**src/rtl/vga_timing_monitor_pkg.sv**
```systemverilog
// vga_timing_monitor_pkg: 640x480@60 timing defaults, counter width,
// lock FSM states and the pixel-window helper shared by the monitor.
package vga_timing_monitor_pkg;

  localparam int VGA_H_TOTAL = 800;
  localparam int VGA_H_SYNC  = 96;
  localparam int VGA_H_BP    = 48;
  localparam int VGA_H_ACT   = 640;
  localparam int VGA_V_TOTAL = 525;
  localparam int VGA_V_SYNC  = 2;
  localparam int VGA_V_BP    = 33;
  localparam int VGA_V_ACT   = 480;

  localparam logic       VGA_SYNC_POL    = 1'b0;
  localparam logic [2:0] VGA_EXP_COLOR   = 3'b101;
  localparam int         VGA_LOCK_FRAMES = 2;

  localparam int CW = 10;

  typedef logic [CW-1:0] cnt_t;
  typedef logic [2:0]    rgb_t;

  localparam cnt_t CNT_MAX = {CW{1'b1}};
  localparam cnt_t CNT_PRE = CNT_MAX - cnt_t'(1);

  typedef enum logic [1:0] {
    LK_UNSEEN,
    LK_ACQUIRE,
    LK_LOCKED
  } lock_state_t;

  function automatic logic in_win(
    input cnt_t pos,
    input int   lo,
    input int   len
  );
    return (int'(pos) >= lo) && (int'(pos) < lo + len);
  endfunction

endpackage

```
**src/rtl/vga_timing_monitor_if.sv**
```systemverilog
// vga_timing_monitor_if: sync + colour bundle from a VGA source.
// master drives h_sync/v_sync/RGB, slave (the monitor) samples them.
interface vga_timing_monitor_if;
  import vga_timing_monitor_pkg::*;

  logic h_sync;
  logic v_sync;
  rgb_t RGB;

  modport master (output h_sync, v_sync, RGB);
  modport slave  (input  h_sync, v_sync, RGB);

endinterface

```
**src/rtl/vga_timing_monitor_sync_meter.sv**
```systemverilog
// vga_sync_meter: edge detect, saturating position counter, period and
// width check of one sync signal; i_en selects what one count step means.
module vga_sync_meter
  import vga_timing_monitor_pkg::*;
#(
  parameter int   TOTAL = VGA_H_TOTAL,
  parameter int   SYNC  = VGA_H_SYNC,
  parameter logic POL   = VGA_SYNC_POL,
  parameter bit   TMO   = 1'b1
) (
  input  logic clk,
  input  logic reset,
  input  logic i_en,
  input  logic i_sync,
  output logic o_assert_stb,
  output logic o_seen,
  output cnt_t o_pos,
  output logic o_period_err,
  output logic o_width_err
);

  localparam logic [CW:0] L_TOTAL = TOTAL[CW:0];
  localparam cnt_t        L_SYNC  = SYNC[CW-1:0];

  logic        r_prev;
  logic        r_seen;
  logic        r_tmo;
  cnt_t        r_pos;

  logic        w_act;
  logic        w_was;
  logic        w_deassert;
  logic        w_step;
  logic        w_tmo_hit;
  logic [CW:0] w_len;

  always_comb begin
    w_act        = (i_sync == POL);
    w_was        = (r_prev == POL);
    o_assert_stb = w_act & ~w_was;
    w_deassert   = ~w_act & w_was;
    w_step       = i_en & (r_pos != CNT_MAX);
    // span from the last assertion up to and including this step
    w_len        = {1'b0, r_pos} + {{CW{1'b0}}, i_en};
    o_pos        = r_pos;
    if (o_assert_stb)
      o_pos = '0;
    else if (w_step)
      o_pos = r_pos + cnt_t'(1);
    // fires once, on the step that lands on the saturation value
    w_tmo_hit    = TMO & r_seen & w_step & ~o_assert_stb
                 & (r_pos == CNT_PRE);
    // after a timeout the next assertion only restarts the count
    o_period_err = (o_assert_stb & r_seen & ~r_tmo
                    & (w_len != L_TOTAL))
                 | w_tmo_hit;
    o_width_err  = w_deassert & r_seen & (o_pos != L_SYNC);
    o_seen       = r_seen;
  end

  always_ff @(posedge clk) begin
    if (reset) begin
      r_prev <= ~POL;
      r_seen <= 1'b0;
      r_tmo  <= 1'b0;
      r_pos  <= '0;
    end else begin
      r_prev <= i_sync;
      r_pos  <= o_pos;
      if (o_assert_stb)
        r_seen <= 1'b1;
      r_tmo  <= ~o_assert_stb & (r_tmo | w_tmo_hit);
    end
  end

endmodule

```
**src/rtl/vga_timing_monitor.sv**
```systemverilog
// vga_timing_monitor: checks VGA sync timing and colour, pulses h/v/rgb
// errors, keeps a saturating error count and a clean-frame lock flag.
module vga_timing_monitor
  import vga_timing_monitor_pkg::*;
#(
  parameter int         H_TOTAL     = VGA_H_TOTAL,
  parameter int         H_SYNC      = VGA_H_SYNC,
  parameter int         H_BP        = VGA_H_BP,
  parameter int         H_ACT       = VGA_H_ACT,
  parameter int         V_TOTAL     = VGA_V_TOTAL,
  parameter int         V_SYNC      = VGA_V_SYNC,
  parameter int         V_BP        = VGA_V_BP,
  parameter int         V_ACT       = VGA_V_ACT,
  parameter logic       SYNC_POL    = VGA_SYNC_POL,
  parameter logic [2:0] EXP_COLOR   = VGA_EXP_COLOR,
  parameter int         LOCK_FRAMES = VGA_LOCK_FRAMES
) (
  input  logic                 clk,
  input  logic                 reset,
  vga_timing_monitor_if.slave  vga,
  output logic                 frame_done,
  output logic                 h_err,
  output logic                 v_err,
  output logic                 rgb_err,
  output logic [7:0]           err_count,
  output logic                 locked
);

  localparam logic [7:0] L_LOCK = LOCK_FRAMES[7:0];

  cnt_t        w_p;
  cnt_t        w_l;
  logic        w_h_ast;
  logic        w_h_seen;
  logic        w_h_perr;
  logic        w_h_werr;
  logic        w_v_ast;
  logic        w_v_seen;
  logic        w_v_perr;
  logic        w_v_werr;

  logic        w_win;
  rgb_t        w_exp;
  logic        w_mis;
  logic        w_flag;
  logic        w_h_nxt;
  logic        w_v_nxt;
  logic        w_rgb_nxt;
  logic [8:0]  w_sum;
  logic        w_any;

  logic        r_fd;
  logic        r_h_err;
  logic        r_v_err;
  logic        r_rgb_err;
  logic        r_line_flag;
  logic [7:0]  r_cnt;

  lock_state_t r_state;
  lock_state_t w_state_nxt;
  logic [7:0]  r_clean;
  logic [7:0]  w_clean_nxt;
  logic        r_dirty;
  logic        w_dirty_nxt;

  vga_sync_meter #(
    .TOTAL (H_TOTAL),
    .SYNC  (H_SYNC),
    .POL   (SYNC_POL),
    .TMO   (1'b1)
  ) u_h (
    .clk          (clk),
    .reset        (reset),
    .i_en         (1'b1),
    .i_sync       (vga.h_sync),
    .o_assert_stb (w_h_ast),
    .o_seen       (w_h_seen),
    .o_pos        (w_p),
    .o_period_err (w_h_perr),
    .o_width_err  (w_h_werr)
  );

  // vertical meter steps once per line
  vga_sync_meter #(
    .TOTAL (V_TOTAL),
    .SYNC  (V_SYNC),
    .POL   (SYNC_POL),
    .TMO   (1'b0)
  ) u_v (
    .clk          (clk),
    .reset        (reset),
    .i_en         (w_h_ast),
    .i_sync       (vga.v_sync),
    .o_assert_stb (w_v_ast),
    .o_seen       (w_v_seen),
    .o_pos        (w_l),
    .o_period_err (w_v_perr),
    .o_width_err  (w_v_werr)
  );

  always_comb begin
    w_win     = in_win(w_p, H_SYNC + H_BP, H_ACT)
              & in_win(w_l, V_SYNC + V_BP, V_ACT);
    w_exp     = w_win ? EXP_COLOR : 3'b000;
    w_mis     = w_h_seen & w_v_seen & (vga.RGB != w_exp);
    // the assertion cycle already belongs to the new line
    w_flag    = r_line_flag & ~w_h_ast;
    w_rgb_nxt = w_mis & ~w_flag;
    w_h_nxt   = w_h_perr | w_h_werr;
    w_v_nxt   = w_v_perr | w_v_werr;
    w_sum     = {1'b0, r_cnt} + 9'(w_h_nxt)
              + 9'(w_v_nxt) + 9'(w_rgb_nxt);
  end

  always_ff @(posedge clk) begin
    if (reset) begin
      r_fd        <= 1'b0;
      r_h_err     <= 1'b0;
      r_v_err     <= 1'b0;
      r_rgb_err   <= 1'b0;
      r_line_flag <= 1'b0;
      r_cnt       <= '0;
    end else begin
      r_fd        <= w_v_ast & w_v_seen;
      r_h_err     <= w_h_nxt;
      r_v_err     <= w_v_nxt;
      r_rgb_err   <= w_rgb_nxt;
      r_line_flag <= w_flag | w_mis;
      r_cnt       <= w_sum[8] ? 8'hFF : w_sum[7:0];
    end
  end

  always_comb begin
    w_state_nxt = r_state;
    w_clean_nxt = r_clean;
    w_dirty_nxt = r_dirty;
    w_any       = r_h_err | r_v_err | r_rgb_err;
    if (w_any) begin
      w_state_nxt = LK_ACQUIRE;
      w_clean_nxt = '0;
      w_dirty_nxt = 1'b1;
    end else if (r_fd) begin
      w_dirty_nxt = 1'b0;
      unique case (r_state)
        LK_UNSEEN: begin
          // no earlier frame_done, so this frame cannot count
          w_state_nxt = LK_ACQUIRE;
          w_clean_nxt = '0;
        end
        LK_ACQUIRE: begin
          if (!r_dirty) begin
            w_clean_nxt = r_clean + 8'd1;
            if (w_clean_nxt >= L_LOCK)
              w_state_nxt = LK_LOCKED;
          end
        end
        LK_LOCKED: begin
          w_state_nxt = LK_LOCKED;
        end
        default: begin
          w_state_nxt = LK_UNSEEN;
        end
      endcase
    end
  end

  always_ff @(posedge clk) begin
    if (reset) begin
      r_state <= LK_UNSEEN;
      r_clean <= '0;
      r_dirty <= 1'b0;
    end else begin
      r_state <= w_state_nxt;
      r_clean <= w_clean_nxt;
      r_dirty <= w_dirty_nxt;
    end
  end

  assign frame_done = r_fd;
  assign h_err      = r_h_err;
  assign v_err      = r_v_err;
  assign rgb_err    = r_rgb_err;
  assign err_count  = r_cnt;
  assign locked     = (r_state == LK_LOCKED);

endmodule

```
**src/flat_wrapper.sv**
```systemverilog
// flat-port wrapper written by rule: the top's interface ports become plain ports
module vga_timing_monitor_flat import vga_timing_monitor_pkg::*;
#(
  parameter int         H_TOTAL     = VGA_H_TOTAL,
  parameter int         H_SYNC      = VGA_H_SYNC,
  parameter int         H_BP        = VGA_H_BP,
  parameter int         H_ACT       = VGA_H_ACT,
  parameter int         V_TOTAL     = VGA_V_TOTAL,
  parameter int         V_SYNC      = VGA_V_SYNC,
  parameter int         V_BP        = VGA_V_BP,
  parameter int         V_ACT       = VGA_V_ACT,
  parameter logic       SYNC_POL    = VGA_SYNC_POL,
  parameter logic [2:0] EXP_COLOR   = VGA_EXP_COLOR,
  parameter int         LOCK_FRAMES = VGA_LOCK_FRAMES
)
  (clk, reset, frame_done, h_err, v_err, rgb_err, err_count, locked, vga_h_sync, vga_v_sync, vga_RGB);
  vga_timing_monitor_if vga_i ();
  input  logic clk;
  input  logic reset;
  output logic frame_done;
  output logic h_err;
  output logic v_err;
  output logic rgb_err;
  output logic [7:0] err_count;
  output logic locked;
  input wire logic [$bits(vga_i.h_sync)-1:0] vga_h_sync;
  input wire logic [$bits(vga_i.v_sync)-1:0] vga_v_sync;
  input wire logic [$bits(vga_i.RGB)-1:0] vga_RGB;
  assign vga_i.h_sync = vga_h_sync;
  assign vga_i.v_sync = vga_v_sync;
  assign vga_i.RGB = vga_RGB;
  vga_timing_monitor #(.H_TOTAL(H_TOTAL), .H_SYNC(H_SYNC), .H_BP(H_BP), .H_ACT(H_ACT), .V_TOTAL(V_TOTAL), .V_SYNC(V_SYNC), .V_BP(V_BP), .V_ACT(V_ACT), .SYNC_POL(SYNC_POL), .EXP_COLOR(EXP_COLOR), .LOCK_FRAMES(LOCK_FRAMES)) u_core (.clk(clk), .reset(reset), .vga(vga_i), .frame_done(frame_done), .h_err(h_err), .v_err(v_err), .rgb_err(rgb_err), .err_count(err_count), .locked(locked));
endmodule
```
**config.mk**
```make
export PLATFORM = asap7
export DESIGN_NAME = vga_timing_monitor_flat
export DESIGN_NICKNAME = d
export VERILOG_FILES = /design/src/rtl/vga_timing_monitor_pkg.sv /design/src/rtl/vga_timing_monitor_if.sv /design/src/rtl/vga_timing_monitor_sync_meter.sv /design/src/rtl/vga_timing_monitor.sv /design/src/flat_wrapper.sv
export SDC_FILE = /design/constraint.sdc
export NUM_CORES = 1
export LEC_CHECK = 0
export BUFFER_PORTS_ARGS = -buffer_cell BUFx4_ASAP7_75t_R
export CAP_MARGIN = 10
export CORE_ASPECT_RATIO = 1.25
export CORE_MARGIN = 1
export CORE_UTILIZATION = 35
export CORNER = WC
export DETAILED_ROUTE_END_ITERATION = 16
export PLACE_DENSITY = 0.62
export SETUP_SLACK_MARGIN = 20.0
export SYNTH_ARGS = -nofsm -noshare
export SYNTH_HDL_FRONTEND = slang
export SYNTH_HIERARCHICAL = 1
export SYNTH_MINIMUM_KEEP_SIZE = 0
export SYNTH_SLANG_ARGS = --single-unit
```
**constraint.sdc**
```tcl
# times in ps, capacitances in fF
create_clock -name clk -period 1190 [get_ports clk]
set_input_delay 59.5 -clock clk [delete_from_list [all_inputs] [get_ports clk]]
set_output_delay 59.5 -clock clk [all_outputs]
set_load 1 [all_outputs]
```
**asap7_excerpts/config.mk**
```make
# Some lines of asap7/config.mk
# The design's config.mk overrides what is set with ?=.
export DONT_USE_CELLS          = *x1p*_ASAP7* *xp*_ASAP7*
export DONT_USE_CELLS          += SDF* ICG*
export PLACE_DENSITY ?= 0.60
export MIN_ROUTING_LAYER       ?= M2
export MIN_CLK_ROUTING_LAYER   ?= M4
export MAX_ROUTING_LAYER       ?= M7
```
**asap7_excerpts/tech.lef**
```lef
# Some lines of asap7/lef/asap7_tech_1x_201209.lef
LAYER M1
  TYPE ROUTING ;
  DIRECTION VERTICAL ;
  PITCH 0.036 ;
  WIDTH 0.018 ;
END M1
LAYER M2
  TYPE ROUTING ;
  DIRECTION HORIZONTAL ;
  WIDTH 0.018 ;
  PITCH 0.045 0.036 ;
END M2
LAYER M3
  TYPE ROUTING ;
  DIRECTION VERTICAL ;
  PITCH 0.036 ;
  WIDTH 0.018 ;
END M3
LAYER M4
  TYPE ROUTING ;
  DIRECTION HORIZONTAL ;
  PITCH 0.048 ;
  WIDTH 0.024 ;
END M4
LAYER M5
  TYPE ROUTING ;
  DIRECTION VERTICAL ;
  PITCH 0.048 ;
  WIDTH 0.024 ;
END M5
LAYER M6
  TYPE ROUTING ;
  DIRECTION HORIZONTAL ;
  PITCH 0.064 ;
  WIDTH 0.032 ;
END M6
LAYER M7
  TYPE ROUTING ;
  DIRECTION VERTICAL ;
  PITCH 0.064 ;
  WIDTH 0.032 ;
  TYPE ROUTING ;
  DIRECTION VERTICAL ;
END M7
# Some lines of asap7/lef/asap7sc7p5t_28_R_1x_220121a.lef
SITE asap7sc7p5t
  CLASS CORE ;
  SIZE 0.054 BY 0.270 ;
END asap7sc7p5t
```
**asap7_excerpts/setRC.tcl**
```tcl
# Some lines of asap7/setRC.tcl
# Resistance in kohm and capacitance in fF, per um of wire. Final timing uses extracted values instead.
set_layer_rc -layer M2 -resistance 4.62311E-02 -capacitance 1.84542E-01
set_layer_rc -layer M3 -resistance 3.63251E-02 -capacitance 1.53955E-01
set_layer_rc -layer M4 -resistance 2.03083E-02 -capacitance 1.89434E-01
set_layer_rc -layer M5 -resistance 1.93005E-02 -capacitance 1.71593E-01
set_layer_rc -layer M6 -resistance 1.18619E-02 -capacitance 1.76146E-01
set_layer_rc -layer M7 -resistance 1.25311E-02 -capacitance 1.47030E-01
set_wire_rc -signal -resistance 3.23151E-02 -capacitance 1.73323E-01
set_wire_rc -clock -resistance 5.13971E-02 -capacitance 1.44549E-01
```
**asap7_excerpts/cells.lib**
```liberty
/* Parts of the Liberty data used for synthesis and timing (excerpt, values as in the source). It
   holds, for a selection of cell families, the type with the most total area after synthesis of the
   first run. Some cells of the worst setup path after synthesis of the first run are included.
   Delay tables are given for some arcs of that path. Where several tables fit an arc's edges, the
   slowest sets its delay; tables that set no delay on this path are left out. All files have the
   units and conditions of the first. Everything else is left out. */
/* asap7/lib/NLDM/asap7sc7p5t_INVBUF_RVT_SS_nldm_220122.lib.gz */
library (asap7sc7p5t_INVBUF_RVT_SS_nldm_211120) {
  delay_model : table_lookup;
  capacitive_load_unit (1,ff);
  leakage_power_unit : "1pW";
  time_unit : "1ps";
  voltage_unit : "1V";
  nom_temperature : 100;
  nom_voltage : 0.63;
  operating_conditions (PVT_0P63V_100C) {
    process : 1;
    temperature : 100;
    voltage : 0.63;
  }
  cell (INVx1_ASAP7_75t_R) {
    area : 0.04374;
    leakage_power () {
      value : 707.158;
    }
    pin (Y) {
      direction : output;
      function : "!A";
    }
    pin (A) {
      direction : input;
      capacitance : 0.578766;
    }
  }
}
/* asap7/lib/NLDM/asap7sc7p5t_OA_RVT_SS_nldm_211120.lib.gz */
library (asap7sc7p5t_OA_RVT_SS_nldm_211120) {
  cell (OA21x2_ASAP7_75t_R) {
    area : 0.10206;
    leakage_power () {
      value : 2495.68;
    }
    pin (Y) {
      direction : output;
      function : "(A1 * B) + (A2 * B)";
    }
    pin (A1) {
      direction : input;
      capacitance : 0.513005;
    }
    pin (A2) {
      direction : input;
      capacitance : 0.542924;
    }
    pin (B) {
      direction : input;
      capacitance : 0.531608;
    }
  }
}
/* asap7/lib/NLDM/asap7sc7p5t_SEQ_RVT_SS_nldm_220123.lib */
library (asap7sc7p5t_SEQ_RVT_SS_nldm_220123) {
  cell (DFFHQNx1_ASAP7_75t_R) {
    area : 0.2916;
    leakage_power () {
      value : 3148.24;
    }
    pin (QN) {
      direction : output;
      function : "IQN";
    }
    pin (CLK) {
      direction : input;
      capacitance : 0.446638;
    }
    pin (D) {
      direction : input;
      capacitance : 0.524726;
    }
    ff (IQN,IQNN) {
      clocked_on : "CLK";
      next_state : "!D";
    }
  }
}
/* asap7/lib/NLDM/asap7sc7p5t_SIMPLE_RVT_SS_nldm_211120.lib.gz */
library (asap7sc7p5t_SIMPLE_RVT_SS_nldm_211120) {
  lu_table_template (delay_template_7x7_x1) {
    variable_1 : input_net_transition;
    variable_2 : total_output_net_capacitance;
  }
  cell (AND2x2_ASAP7_75t_R) {
    area : 0.08748;
    leakage_power () {
      value : 2258.46;
    }
    pin (Y) {
      direction : output;
      function : "(A * B)";
    }
    pin (A) {
      direction : input;
      capacitance : 0.447496;
    }
    pin (B) {
      direction : input;
      capacitance : 0.490388;
    }
  }
  cell (FAx1_ASAP7_75t_R) {
    area : 0.20412;
    pin (CON) {
      direction : output;
      function : "(!A * !B) + (!A * !CI) + (!B * !CI)";
      timing () {
        related_pin : "CI";
        timing_sense : negative_unate;
        timing_type : combinational;
        when : "(!A * B)";
        cell_rise (delay_template_7x7_x1) {
          index_1 ("5, 10, 20, 40, 80, 160, 320");
          index_2 ("0.72, 1.44, 2.88, 5.76, 11.52, 23.04, 46.08");
          values ( \
            "27.9516, 37.3704, 55.892, 92.704, 166.124, 312.832, 606.115", \
            "29.31, 38.8267, 57.3897, 94.336, 167.778, 314.371, 607.774", \
            "32.0129, 41.5366, 60.1928, 97.097, 170.549, 317.345, 610.632", \
            "38.159, 47.5405, 66.3862, 103.154, 176.615, 323.43, 616.578", \
            "48.9991, 60.1423, 78.7871, 115.905, 189.378, 335.944, 628.896", \
            "62.8874, 77.562, 102.234, 142.413, 215.432, 362.049, 653.64", \
            "81.2644, 100.136, 133.055, 185.991, 268.186, 413.807, 706.208" \
          );
        }
      }
    }
    pin (SN) {
      direction : output;
      function : "(A * B * !CI) + (A * !B * CI) + (!A * B * CI) + (!A * !B * !CI)";
    }
    pin (A) {
      direction : input;
      capacitance : 1.68142;
    }
    pin (B) {
      direction : input;
      capacitance : 1.83977;
    }
    pin (CI) {
      direction : input;
      capacitance : 1.3961;
    }
  }
  cell (OR3x1_ASAP7_75t_R) {
    area : 0.08748;
    pin (Y) {
      direction : output;
      function : "(A) + (B) + (C)";
      timing () {
        related_pin : "C";
        timing_sense : positive_unate;
        timing_type : combinational;
        cell_fall (delay_template_7x7_x1) {
          index_1 ("5, 10, 20, 40, 80, 160, 320");
          index_2 ("0.72, 1.44, 2.88, 5.76, 11.52, 23.04, 46.08");
          values ( \
            "43.1336, 48.6578, 57.6897, 73.1781, 101.795, 157.706, 269.092", \
            "44.2832, 49.8127, 58.8612, 74.3498, 102.966, 158.86, 270.26", \
            "46.2898, 51.8108, 60.8392, 76.32, 104.954, 160.882, 272.265", \
            "49.9615, 55.4759, 64.4735, 79.9924, 108.598, 164.506, 275.89", \
            "55.8616, 61.5917, 70.8082, 86.4769, 115.17, 171.063, 282.463", \
            "63.9555, 70.0792, 79.7669, 95.8531, 124.937, 181.136, 292.48", \
            "75.9836, 82.5547, 92.858, 109.67, 139.301, 195.703, 307.468" \
          );
        }
      }
    }
    pin (A) {
      direction : input;
      capacitance : 0.549179;
    }
    pin (B) {
      direction : input;
      capacitance : 0.510903;
    }
    pin (C) {
      direction : input;
      capacitance : 0.511424;
    }
  }
}
```
# Word level (Yosys, flattened, before mapping)
# Cells that the tools add are included.
# totals
register_bits	50
latch_bits	0
mem_bits_rw	0
romBits	0
inputBits	7
output_inout_bits	13
wordCells	110
memories	0
# op_classes
add_sub_neg	8
mul	0
div	0
order_cmp	5
eq_ne	14
n_shift	0
n_mux	15
bitwise_logic	41
n_reduce_logical	9
# op_table
operator	n
two-way mux 10 bit	4
AND 1 bit	25
!= test 11 x 10 -> 1 bit (second input constant)	2
adder 10 x 1 -> 10 bit (second input constant)	2
less-than comparator 10 bit (second input constant)	2
!= test 10 bit (second input constant)	2
adder 9 x 1 -> 9 bit	2
two-way mux 8 bit	2
case mux 8 bit (2 select lines)	1
adder 10 x 1 -> 11 bit	1
adder 10 x 1 -> 11 bit (second input constant)	1
equality test 10 bit (second input constant)	1
greater-or-equal comparator 10 x 6 -> 1 bit (second input constant)	1
greater-or-equal comparator 10 x 8 -> 1 bit (second input constant)	1
!= test 10 x 2 -> 1 bit (second input constant)	1
!= test 10 x 7 -> 1 bit (second input constant)	1
adder 8 x 1 -> 9 bit	1
NOT 1 bit	9
AND reduction 3 bit	3
adder 8 x 1 -> 8 bit (second input constant)	1
greater-or-equal comparator 8 x 2 -> 1 bit (second input constant)	1
OR 1 bit	7
case mux 2 bit (3 select lines)	1
two-way mux 1 bit	4
other kinds (13)	16

# Depth between registers and ports, before layout
# Gate-level depths: netlist of the first run.
# depth
word_depth	14
depth_mapped	23
ltp_nobuf	22

# By module
# Netlist of the first run, hierarchy kept.
# modules_own_cells
module	instances	cells_each	area_per_inst_um2	seq_area_each_um2
vga_timing_monitor	1	163	19.960	6.998
vga_sync_meter (u_core.u_v)	1	112	12.626	3.791
vga_sync_meter (u_core.u_h)	1	101	12.422	3.791

# Worst setup path after synthesis of the first run
# No wires, ideal clock.
# synth_timing
path_kind	reg2reg
from	register u_core.u_h.r_prev
to	register u_core.r_cnt[1] (netlist: u_core/err_count[1])
setup_time_ps	29.9
arrival_ps	1121.8
required_time_ps	1160.1
path_slack_ps	38.3
path_stages_with_launch	23
n_path_buf	2
synth_period_minus_slack_ps	1151.7
cell_sequence	DFFHQNx1 -> OR2x2 -> INVx3 -> INVx1 -> OR4x1 -> OR3x1 -> OA211x2 -> BUFx2 -> OR3x1 -> OA211x2 -> AO221x1 -> OR4x1 -> AND5x1 -> OA21x2 -> FAx1 -> OR2x2 -> FAx1 -> AND3x1 -> NAND2x1 -> OR3x1 -> OR2x2 -> BUFx2 -> AOI21x1
# synth_via
elab_chain_cells	13
word_cells_on_any_way	41
classes_between	4 x add/sub; 4 x order compare; 4 x eq/ne; 5 x mux; 22 x bitwise; 2 x reduce/logical
# synth_rtl
element	line	source
from (decl)	vga_timing_monitor_sync_meter.sv:25	logic r_prev;
from (signal assigned)	vga_timing_monitor_sync_meter.sv:63	r_prev <= ~POL;
from (signal assigned)	vga_timing_monitor_sync_meter.sv:68	r_prev <= i_sync;
AND 1 bit (*)	vga_timing_monitor_sync_meter.sv:40	o_assert_stb = w_act & ~w_was;
via u_core.w_h_ast	vga_timing_monitor.sv:33	logic w_h_ast;
AND 1 bit (*)	vga_timing_monitor_sync_meter.sv:42	w_step = i_en & (r_pos != CNT_MAX);
two-way mux 10 bit (*)	vga_timing_monitor_sync_meter.sv:48	else if (w_step)
two-way mux 10 bit (*)	vga_timing_monitor_sync_meter.sv:46	if (o_assert_stb)
via u_core.w_l[3]	vga_timing_monitor.sv:32	cnt_t w_l;
greater-or-equal comparator 10 x 6 -> 1 bit / less-than comparator 10 bit (equally long branches)	vga_timing_monitor_pkg.sv:37	return (int'(pos) >= lo) && (int'(pos) < lo + len);
logical AND 1 bit (*)	vga_timing_monitor_pkg.sv:37	
AND 1 bit (*)	vga_timing_monitor.sv:103	& in_win(w_l, V_SYNC + V_BP, V_ACT);
two-way mux 3 bit (*)	vga_timing_monitor.sv:104	w_exp = w_win ? EXP_COLOR : 3'b000;
!= test 3 bit (*)	vga_timing_monitor.sv:105	w_mis = w_h_seen & w_v_seen & (vga.RGB != w_exp);
AND 1 bit (*)	vga_timing_monitor.sv:105	
AND 1 bit (*)	vga_timing_monitor.sv:108	w_rgb_nxt = w_mis & ~w_flag;
via u_core.w_rgb_nxt	vga_timing_monitor.sv:48	logic w_rgb_nxt;
adder 9 x 1 -> 9 bit (*)	vga_timing_monitor.sv:112	+ 9'(w_v_nxt) + 9'(w_rgb_nxt);
two-way mux 8 bit (*)	vga_timing_monitor.sv:129	r_cnt <= w_sum[8] ? 8'hFF : w_sum[7:0];
to (signal assigned)	vga_timing_monitor.sv:129	
to (decl)	vga_timing_monitor.sv:57	logic [7:0] r_cnt;
# Mark *: on every way through the listed nets, which the timed path passes. The rest lies on a longest branch.
# A chain may end at the register's enable or synchronous reset.

# Final worst setup path of the first run
# Ends and elaborated chain as after synthesis.

# The excerpt's cells in the synthesized netlist of the first run
# synth_cell_usage
cell	n	total_area_um2
DFFHQNx1	50	14.580
AND2x2	30	2.624
INVx1	53	2.318
OA21x2	22	2.245
OR3x1	20	1.750
FAx1	2	0.408
other types (35)	199	21.083
all cells	376	45.008

# Worst setup path after synthesis of the first run, arc by arc
# No wires, ideal clock.
# synth_launch
path_kind	reg2reg
launch_clock_arrival_ps	0.0
# synth_arcs
cell	arc	edge_in_out	in_slew_ps	fanout	load_fF	cell_delay_ps	t_out_ps
DFFHQNx1	CLK -> QN	rise -> fall	0.0	2	0.98	70.1	70.1
OR2x2	A -> Y	fall -> fall	34.0	2	2.23	45.7	115.7
INVx3	A -> Y	fall -> rise	21.6	11	6.33	24.5	140.2
INVx1	A -> Y	rise -> fall	34.6	6	3.40	32.4	172.6
OR4x1	D -> Y	fall -> fall	39.9	5	2.62	77.5	250.1
OR3x1	C -> Y	fall -> fall	42.3	3	2.05	59.6	309.7
OA211x2	B -> Y	fall -> fall	32.7	1	0.51	58.0	367.7
BUFx2	A -> Y	fall -> fall	19.7	2	1.00	31.4	399.1
OR3x1	B -> Y	fall -> fall	12.9	2	1.43	49.6	448.7
OA211x2	A2 -> Y	fall -> fall	26.1	1	0.45	50.0	498.7
AO221x1	C -> Y	fall -> fall	19.4	4	2.99	63.0	561.7
OR4x1	D -> Y	fall -> fall	41.1	1	0.42	60.4	622.1
AND5x1	D -> Y	fall -> fall	19.2	2	0.89	38.7	660.9
OA21x2	B -> Y	fall -> fall	16.0	1	1.40	28.7	689.6
FAx1	CI -> CON	fall -> rise	18.1	1	1.84	46.2	735.8
FAx1	CON -> SN	rise -> fall	84.6	2	1.38	40.5	776.3
OR2x2	A -> Y	fall -> fall	58.3	1	1.40	47.7	824.0
FAx1	CI -> CON	fall -> rise	18.4	3	2.30	52.2	876.2
AND3x1	C -> Y	rise -> rise	100.0	3	2.25	61.7	937.9
NAND2x1	B -> Y	rise -> fall	42.3	3	2.16	27.1	965.0
OR3x1	C -> Y	fall -> fall	31.3	3	1.54	54.5	1019.6
OR2x2	B -> Y	fall -> fall	27.9	1	0.51	37.9	1057.4
BUFx2	A -> Y	fall -> fall	13.2	6	6.03	43.7	1101.2
AOI21x1	A2 -> Y	fall -> rise	36.8	1	0.52	20.7	1121.8
# synth_capture
arrival_ps	1121.8
required_time_ps	1160.1
path_slack_ps	38.3

==> metrics, run 1 <==
worst reg2reg setup slack=57 ps; P&R area growth vs syn=8.65%; NetSw=0.0000177 W; HPWL Detailed=617 um; Worst EP arrival=~1200 ps; Worst Skew=5.95 ps; Mapped Area=45.0 sq um; core area=125 sq um; Tightest Pin Transition=about 120 ps; placed instance count=471; initial core utilization=35.9%; Placed Instance Area=about 48 sq um; Seq pwr share=57.2%; Leak=665 nW; grt total ovfl=0; Mapped Cells=376; Rows=46; Post-CTS Hold Buffers=0; max frequency=between 0.8 and 0.9 GHz; library cells used by synthesis=41; worst skew pair latency=84 ps; CTS tree=built; FFs w/ async S/R, synth=0%; first-pass GRT wire length=1300 um; post-synthesis register bit count=50; Reg clk slew, reported paths=42 ps; status=finished, final reports clean; CTS sink cnt=50; critical path's largest stage delay=89 ps; Final Cycle Share=95.2%; post-CTS sizing=0; share of the yosys chip area belonging to registers=32.4%; Layout Nets=395; clock power share=30.1%; setup TNS=0 ps; DR vias=around 3100; Post-Layout Cell Count=479; share of cells above drive strength 1=33.6%; top_reg_cell synth=DFFHQNx1; clk root buf=BUFx4; Hold/Removal Path Class=in -> reg; critical path peak fanout=6; diodes inserted=0; Sw Ratio=24.5%; drt first pass iters=2; post-route cell area=48.9 sq um; CTS Buffer Depth=2; Post-DRT Antenna Nets=0; Final GP Congestion=0.530; CP Class=reg -> reg; Die Wd=~12 um; crit path cell chain=OR2x2 -> INVx3 -> INVx1 -> OR4x1 -> OR3x1 -> OA211x2 -> OR3x1 -> OA211x2 -> AO221x1 -> OR4x1 -> AND5x1 -> OA21x2 -> FAx1 -> OR2x2 -> FAx1 -> AND3x1 -> NAND2x1 -> OR3x1 -> OR2x2 -> AOI21x1; total CTS buffers=5; Residual DRC=0; maxcap violations=0; final setup fails=0; yosys warns=35; Crit path required time=1251 ps; DRT Wirelength=791 um; largest net degree at the start of global routing=19; Critical-path top delay cell=FAx1; Startpoint Class=flip-flop; Die Y-Extent=14.7 um; vias in the first global route=2892; GRT Util Overall=5.57%; CTS H-Tree Depth=2; Die Area=178 sq um; number of fill cells=626; Avg Cell Area, Syn=0.120 sq um; cell internal pwr=0.0000538 W; Avg WL per Cell=1.65 um; Port Buffer Count=19; Hold Vio Cnt, Final=0; DRT iter0 DRCs=52; PD cells=1470 mW/mm^2; via density per instance=6.43; Max VDD drop=504 uV; Worst Setup End Kind=flip-flop; Worst slew margin=a little under two thirds; Slew Limit Fails=0; IO Pins=20; postcts setup bufs=0; Period minus WS final=1133 ps; combinational fraction of design power=12.8%; unrepaired setup endpoints after global routing=no
==> cells in the final DEF (no fill, tap or decap), drive strengths merged, types with 17 or more instances in the layout <==
master	netlist	final
AND2	31	31
AND3	21	21
AO21	17	17
BUF	21	30
DFFHQN	50	50
INV	56	56
NOR2	21	21
OA21	22	22
OR3	20	20
OR4	17	17
==> metal layers <==
layer / up-vias / GRT usage (%) / routed length [um]
M7: - / 0 / 0
M2: 1673 / 12.2 / 332
M3: 109 / 11.5 / 392
M4: 14 / 1.67 / 50
M5: 0 / 1.51 / 15
M1: 1286 / - / -
M6: 0 / 0 / 0
==> critical path: cells and delay by family, from the launching register on <==
kind,cells,cell delay (ps)
and+or+nand+nor,11,606
DFF,1,85
buffers and inverters,2,41
adders and majority gates,2,146
AOI/OAI and AO/OA,5,231
==> synth_stat cells, types with 2 or more instances <==
cell | count | area share [%]
INVx1 | 53 | 5.2
DFFHQNx1 | 50 | 32
AND2x2 | 30 | 5.8
OA21x2 | 22 | 5.0
AND3x1 | 21 | 4.1
NOR2x1 | 21 | 4.1
OR3x1 | 20 | 3.9
AO21x1 | 16 | 3.1
AOI21x1 | 13 | 3.4
OA211x2 | 13 | 3.4
BUFx2 | 12 | 1.9
OR2x2 | 12 | 2.3
OR4x1 | 12 | 2.7
NAND2x1 | 10 | 1.9
OAI21x1 | 10 | 2.6
AND5x1 | 6 | 1.6
XNOR2x2 | 6 | 2.1
OR4x2 | 5 | 1.3
OR5x1 | 5 | 1.3
BUFx3 | 4 | 0.78
NAND3x1 | 4 | 1.4
AOI211x1 | 3 | 1.2
BUFx6f | 3 | 0.97
XOR2x2 | 3 | 1.1
AND4x1 | 2 | 0.45
BUFx4f | 2 | 0.52
FAx1 | 2 | 0.91
INVx2 | 2 | 0.26
NOR3x1 | 2 | 0.71
==> path summary, 6_finish.rpt <==
kind	from	end	depth (start not counted)
max	u_core/u_h/r_prev	u_core/err_count[1]	20
min	vga_v_sync	u_core/u_v/r_prev	2
max reg2reg	u_core/u_h/r_prev	u_core/err_count[1]	20
min reg2reg	u_core/u_v/r_tmo	u_core/u_v/r_tmo	2
==> per-stage QoR <==
stage | power [W] | setup slack, ps | util, % | hold slack [ps]
after CTS | 0.0000726 | 57.7 | 39.0 | 19.5
after detailed placement | 0.0000522 | 45.6 | 38.3 | 90.2
after global placement | 0.0000521 | 60.3 | 38.3 | 88.9
after floorplan | 0.0000503 | 38.3 | - | 54.5
final | 0.0000721 | 56.8 | 39.0 | 20.6
after global routing | 0.0000743 | 20.1 | 39.0 | 16.1
==> layout make-up <==
class	instances	area (sq um)	area share, %
Sequential cell	50	14.6	29.8
Tie cell	3	0.131	0.268
Tap cell	92	2.68	5.49
Inverter	56	2.51	5.13
Multi-Input combinational cell	248	26.0	53.1
Clock buffer	8	0.860	1.76
Timing Repair Buffer	22	2.16	4.41
==> state kept, by name (all words and copies together), names as in the netlist, 2 cells and up <==
name / count
u_core/u_v/r_pos: 10
u_core/r_clean: 8
u_core/r_state: 2
u_core/u_h/r_pos: 10
u_core/err_count: 8
==> power groups by stage <==
stage,sequential (W),clock [W],combinational (W)
2_1_floorplan,0.0000426,0,0.00000762
3_3_place_gp,0.0000429,0,0.00000924
3_5_place_dp,0.0000429,0,0.00000925
4_1_cts,0.0000412,0.0000221,0.00000927
5_1_grt,0.0000413,0.0000233,0.00000976
6_report,0.0000412,0.0000217,0.00000921
==> cells by family (layout without fill, tap and decap cells) <==
kind of cell	Yosys count	count (layout)	synth area share (%)
AOI/OAI and AO/OA	83	83	20.8
DFF	50	50	32.4
other	1	3	0.0972
and+or+nand+nor	153	153	32.5
adders and majority gates	2	2	0.907
xor gates and xnor gates	10	10	3.60
buffers and inverters	77	86	9.78
(Power assumes the default switching activity.)
==> inputs of run 2 (changes only) <==
--- a/config.mk
+++ b/config.mk
@@ -9,10 +9,10 @@
 export CAP_MARGIN = 10
 export CORE_ASPECT_RATIO = 1.25
 export CORE_MARGIN = 1
-export CORE_UTILIZATION = 35
+export CORE_UTILIZATION = 45
 export CORNER = WC
 export DETAILED_ROUTE_END_ITERATION = 16
-export PLACE_DENSITY = 0.62
+export PLACE_DENSITY = 0.73
 export SETUP_SLACK_MARGIN = 20.0
 export SYNTH_ARGS = -nofsm -noshare
 export SYNTH_HDL_FRONTEND = slang
==> run 2 against run 1 <==
Net effect: total power down 2.0%; routed wire length down 7.0%; non-clock buffer count down 1; design area down 0.92%; clock skew about the same; die area down 19%; critical path type unchanged.
==> metrics, run 2 (synthesized netlist as in run 1, its figures left out) <==
Final Cycle Share=95.0% (was 95.2%); Largest regs=u_core/u_h/r_pos: 10 flops, u_core/u_v/r_pos: 10 flops (unchanged); NetSw=0.0000181 W (was 0.0000177 W); GRT Util Overall=6.39% (was 5.57%); IO Pins=20 (unchanged); Slew Limit Fails=0 (unchanged); unrepaired setup endpoints after global routing=no (unchanged); Max VDD drop=643 uV (was 504 uV); Worst Skew=5.92 ps (was 5.95 ps); max frequency=0.884 GHz (was 0.882 GHz); grt total ovfl=0 (unchanged); Leak=663 nW (was 665 nW); Crit path required time=1253 ps (was 1251 ps); Final GP Congestion=0.572 (was 0.530); placed instance count=460 (was 471); CTS Buffer Depth=2 (unchanged); share of cells above drive strength 1=33.4% (was 33.6%); Avg WL per Cell=1.57 um (was 1.65 um); most frequent cells in the layout=INVx1, DFFHQNx1, AND2x2 (unchanged); clk root buf=BUFx4 (unchanged); number of fill cells=494 (was 626); maxcap violations=0 (unchanged); Post-Layout Cell Count=468 (was 479); first-pass GRT wire length=1240 um (was 1300 um); Die Wd=10.9 um (was 12.1 um); P&R area growth vs syn=7.65% (was 8.65%); Hold Vio Cnt, Final=0 (unchanged); Multi-input gate area=26.0 sq um (unchanged); diodes inserted=0 (unchanged); HPWL Detailed=575 um (was 617 um); worst skew pair latency=85 ps (was 84 ps); initial core utilization=45.6% (was 35.9%); Die Y-Extent=13.2 um (was 14.7 um); Worst Setup End Kind=flip-flop (unchanged); FF/Latch Area=14.6 sq um (unchanged); postcts setup bufs=0 (unchanged); CTS H-Tree Depth=2 (unchanged); core area=98.6 sq um (was 125 sq um); CTS tree=built (unchanged); critical path peak fanout=11 (was 6); DRT Wirelength=736 um (was 791 um); Rows=41 (was 46); final setup fails=0 (unchanged); total CTS buffers=5 (unchanged); CTS sink cnt=50 (unchanged); PD cells=1460 mW/mm^2 (was 1470 mW/mm^2); wl on M2=298 um (was 332 um); drt first pass iters=4 (was 2); DRT iter0 DRCs=134 (was 52); post-CTS sizing=0 (unchanged); clock power share=28.8% (was 30.1%); Post-DRT Antenna Nets=0 (unchanged); Post-CTS Hold Buffers=0 (unchanged); M3 routed WL=373 um (was 392 um); Tightest Pin Transition=118 ps (was 117 ps); status=finished, final reports clean (unchanged); Layout Nets=394 (was 395); Reg clk slew, reported paths=42 ps (about the same); Worst slew margin=63.2% (was 63.6%); hold_ws=20.5 ps (was 20.6 ps); Period minus WS final=1131 ps (was 1133 ps); largest net degree at the start of global routing=19 (unchanged); CP Class=reg -> reg (unchanged); via density per instance=6.49 (was 6.43); Startpoint Class=flip-flop (unchanged); most common cell after layout, fill and taps aside=INVx1 (unchanged); setup TNS=0 ps (unchanged); Worst EP arrival=1193 ps (was 1194 ps); post-layout util=49.1% (was 39.0%); combinational fraction of design power=12.9% (was 12.8%); routed wl M4=51 um (was 50 um); Die Area=144 sq um (was 178 sq um); Seq pwr share=58.3% (was 57.2%); Residual DRC=0 (unchanged); Sw Ratio=25.6% (was 24.5%); DR vias=3039 (was 3082); Port Buffer Count=19 (unchanged); Hold/Removal Path Class=in -> reg (unchanged); vias in the first global route=2853 (was 2892); cell internal pwr=0.0000519 W (was 0.0000538 W)
-- run 2: cell count changes in the layout (fill, tap and decap cells not counted), sizes merged --
cell	before	now
INV	56	58
BUF	30	27
-- run 2: stage by stage --
stage,setup WS (ps),total power [W],area [sq um]
3_5_place_dp,50.2,0.0000520,47.7
4_1_cts,60.2,0.0000709,48.4
5_1_grt,20.7,0.0000725,48.4
3_3_place_gp,63.3,0.0000520,47.7
2_1_floorplan,38.3,0.0000503,45.1
6_report,59.4,0.0000707,48.4
-- run 2: area by class of cell --
cell class / count / share of cell area, %
Clock inverter: 2 / 0.301
Clock buffer: 6 / 1.29
Inverter: 56 / 5.18
Tap cell: 82 / 4.94
Multi-Input combinational cell: 248 / 53.6
Tie cell: 3 / 0.271
Sequential cell: 50 / 30.1
Timing Repair Buffer: 21 / 4.30
-- run 2: worst paths after layout --
path,startpoint,to,slack (ps),depth (start not counted)
hold / removal,vga_v_sync,u_core/u_v/r_prev,21,2
setup reg to reg,u_core/u_h/r_prev,u_core/err_count[1],59,20
hold reg to reg,u_core/u_v/r_tmo,u_core/u_v/r_tmo,91,2
setup / recovery,u_core/u_h/r_prev,u_core/err_count[1],59,20
-- run 2: critical path, stage by stage (launching register included) --
cell	delay [ps]
DFFHQNx1	88
OR2x2	61
INVx3	17
INVx1	30
OR4x1	82
OR3x1	62
OA211x2	62
OR3x1	53
OA211x2	51
AO221x1	65
OR4x1	62
AND5x1	40
OA21x2	30
FAx1	90
OR2x2	52
FAx1	38
AND3x1	60
NAND2x1	29
OR3x1	56
OR2x2	58
AOI21x1	22
-- run 2: per-layer routing --
layer / vias up / GRT usage, % / share of wire [%]
M3: 126 / 13.2 / 51
M7: - / 0 / 0
M4: 13 / 1.77 / 6.9
M2: 1617 / 14.4 / 40
M1: 1283 / - / -
M6: 0 / 0 / 0
M5: 0 / 1.58 / 1.6
-- run 2: power groups by stage --
stage | combinational, W | sequential (W) | clock [W]
final | 0.00000915 | 0.0000412 | 0.0000203
after global routing | 0.00000968 | 0.0000413 | 0.0000216
after CTS | 0.00000918 | 0.0000412 | 0.0000205
after detailed placement | 0.00000916 | 0.0000429 | 0
after global placement | 0.00000912 | 0.0000429 | 0
after floorplan | 0.00000762 | 0.0000426 | 0
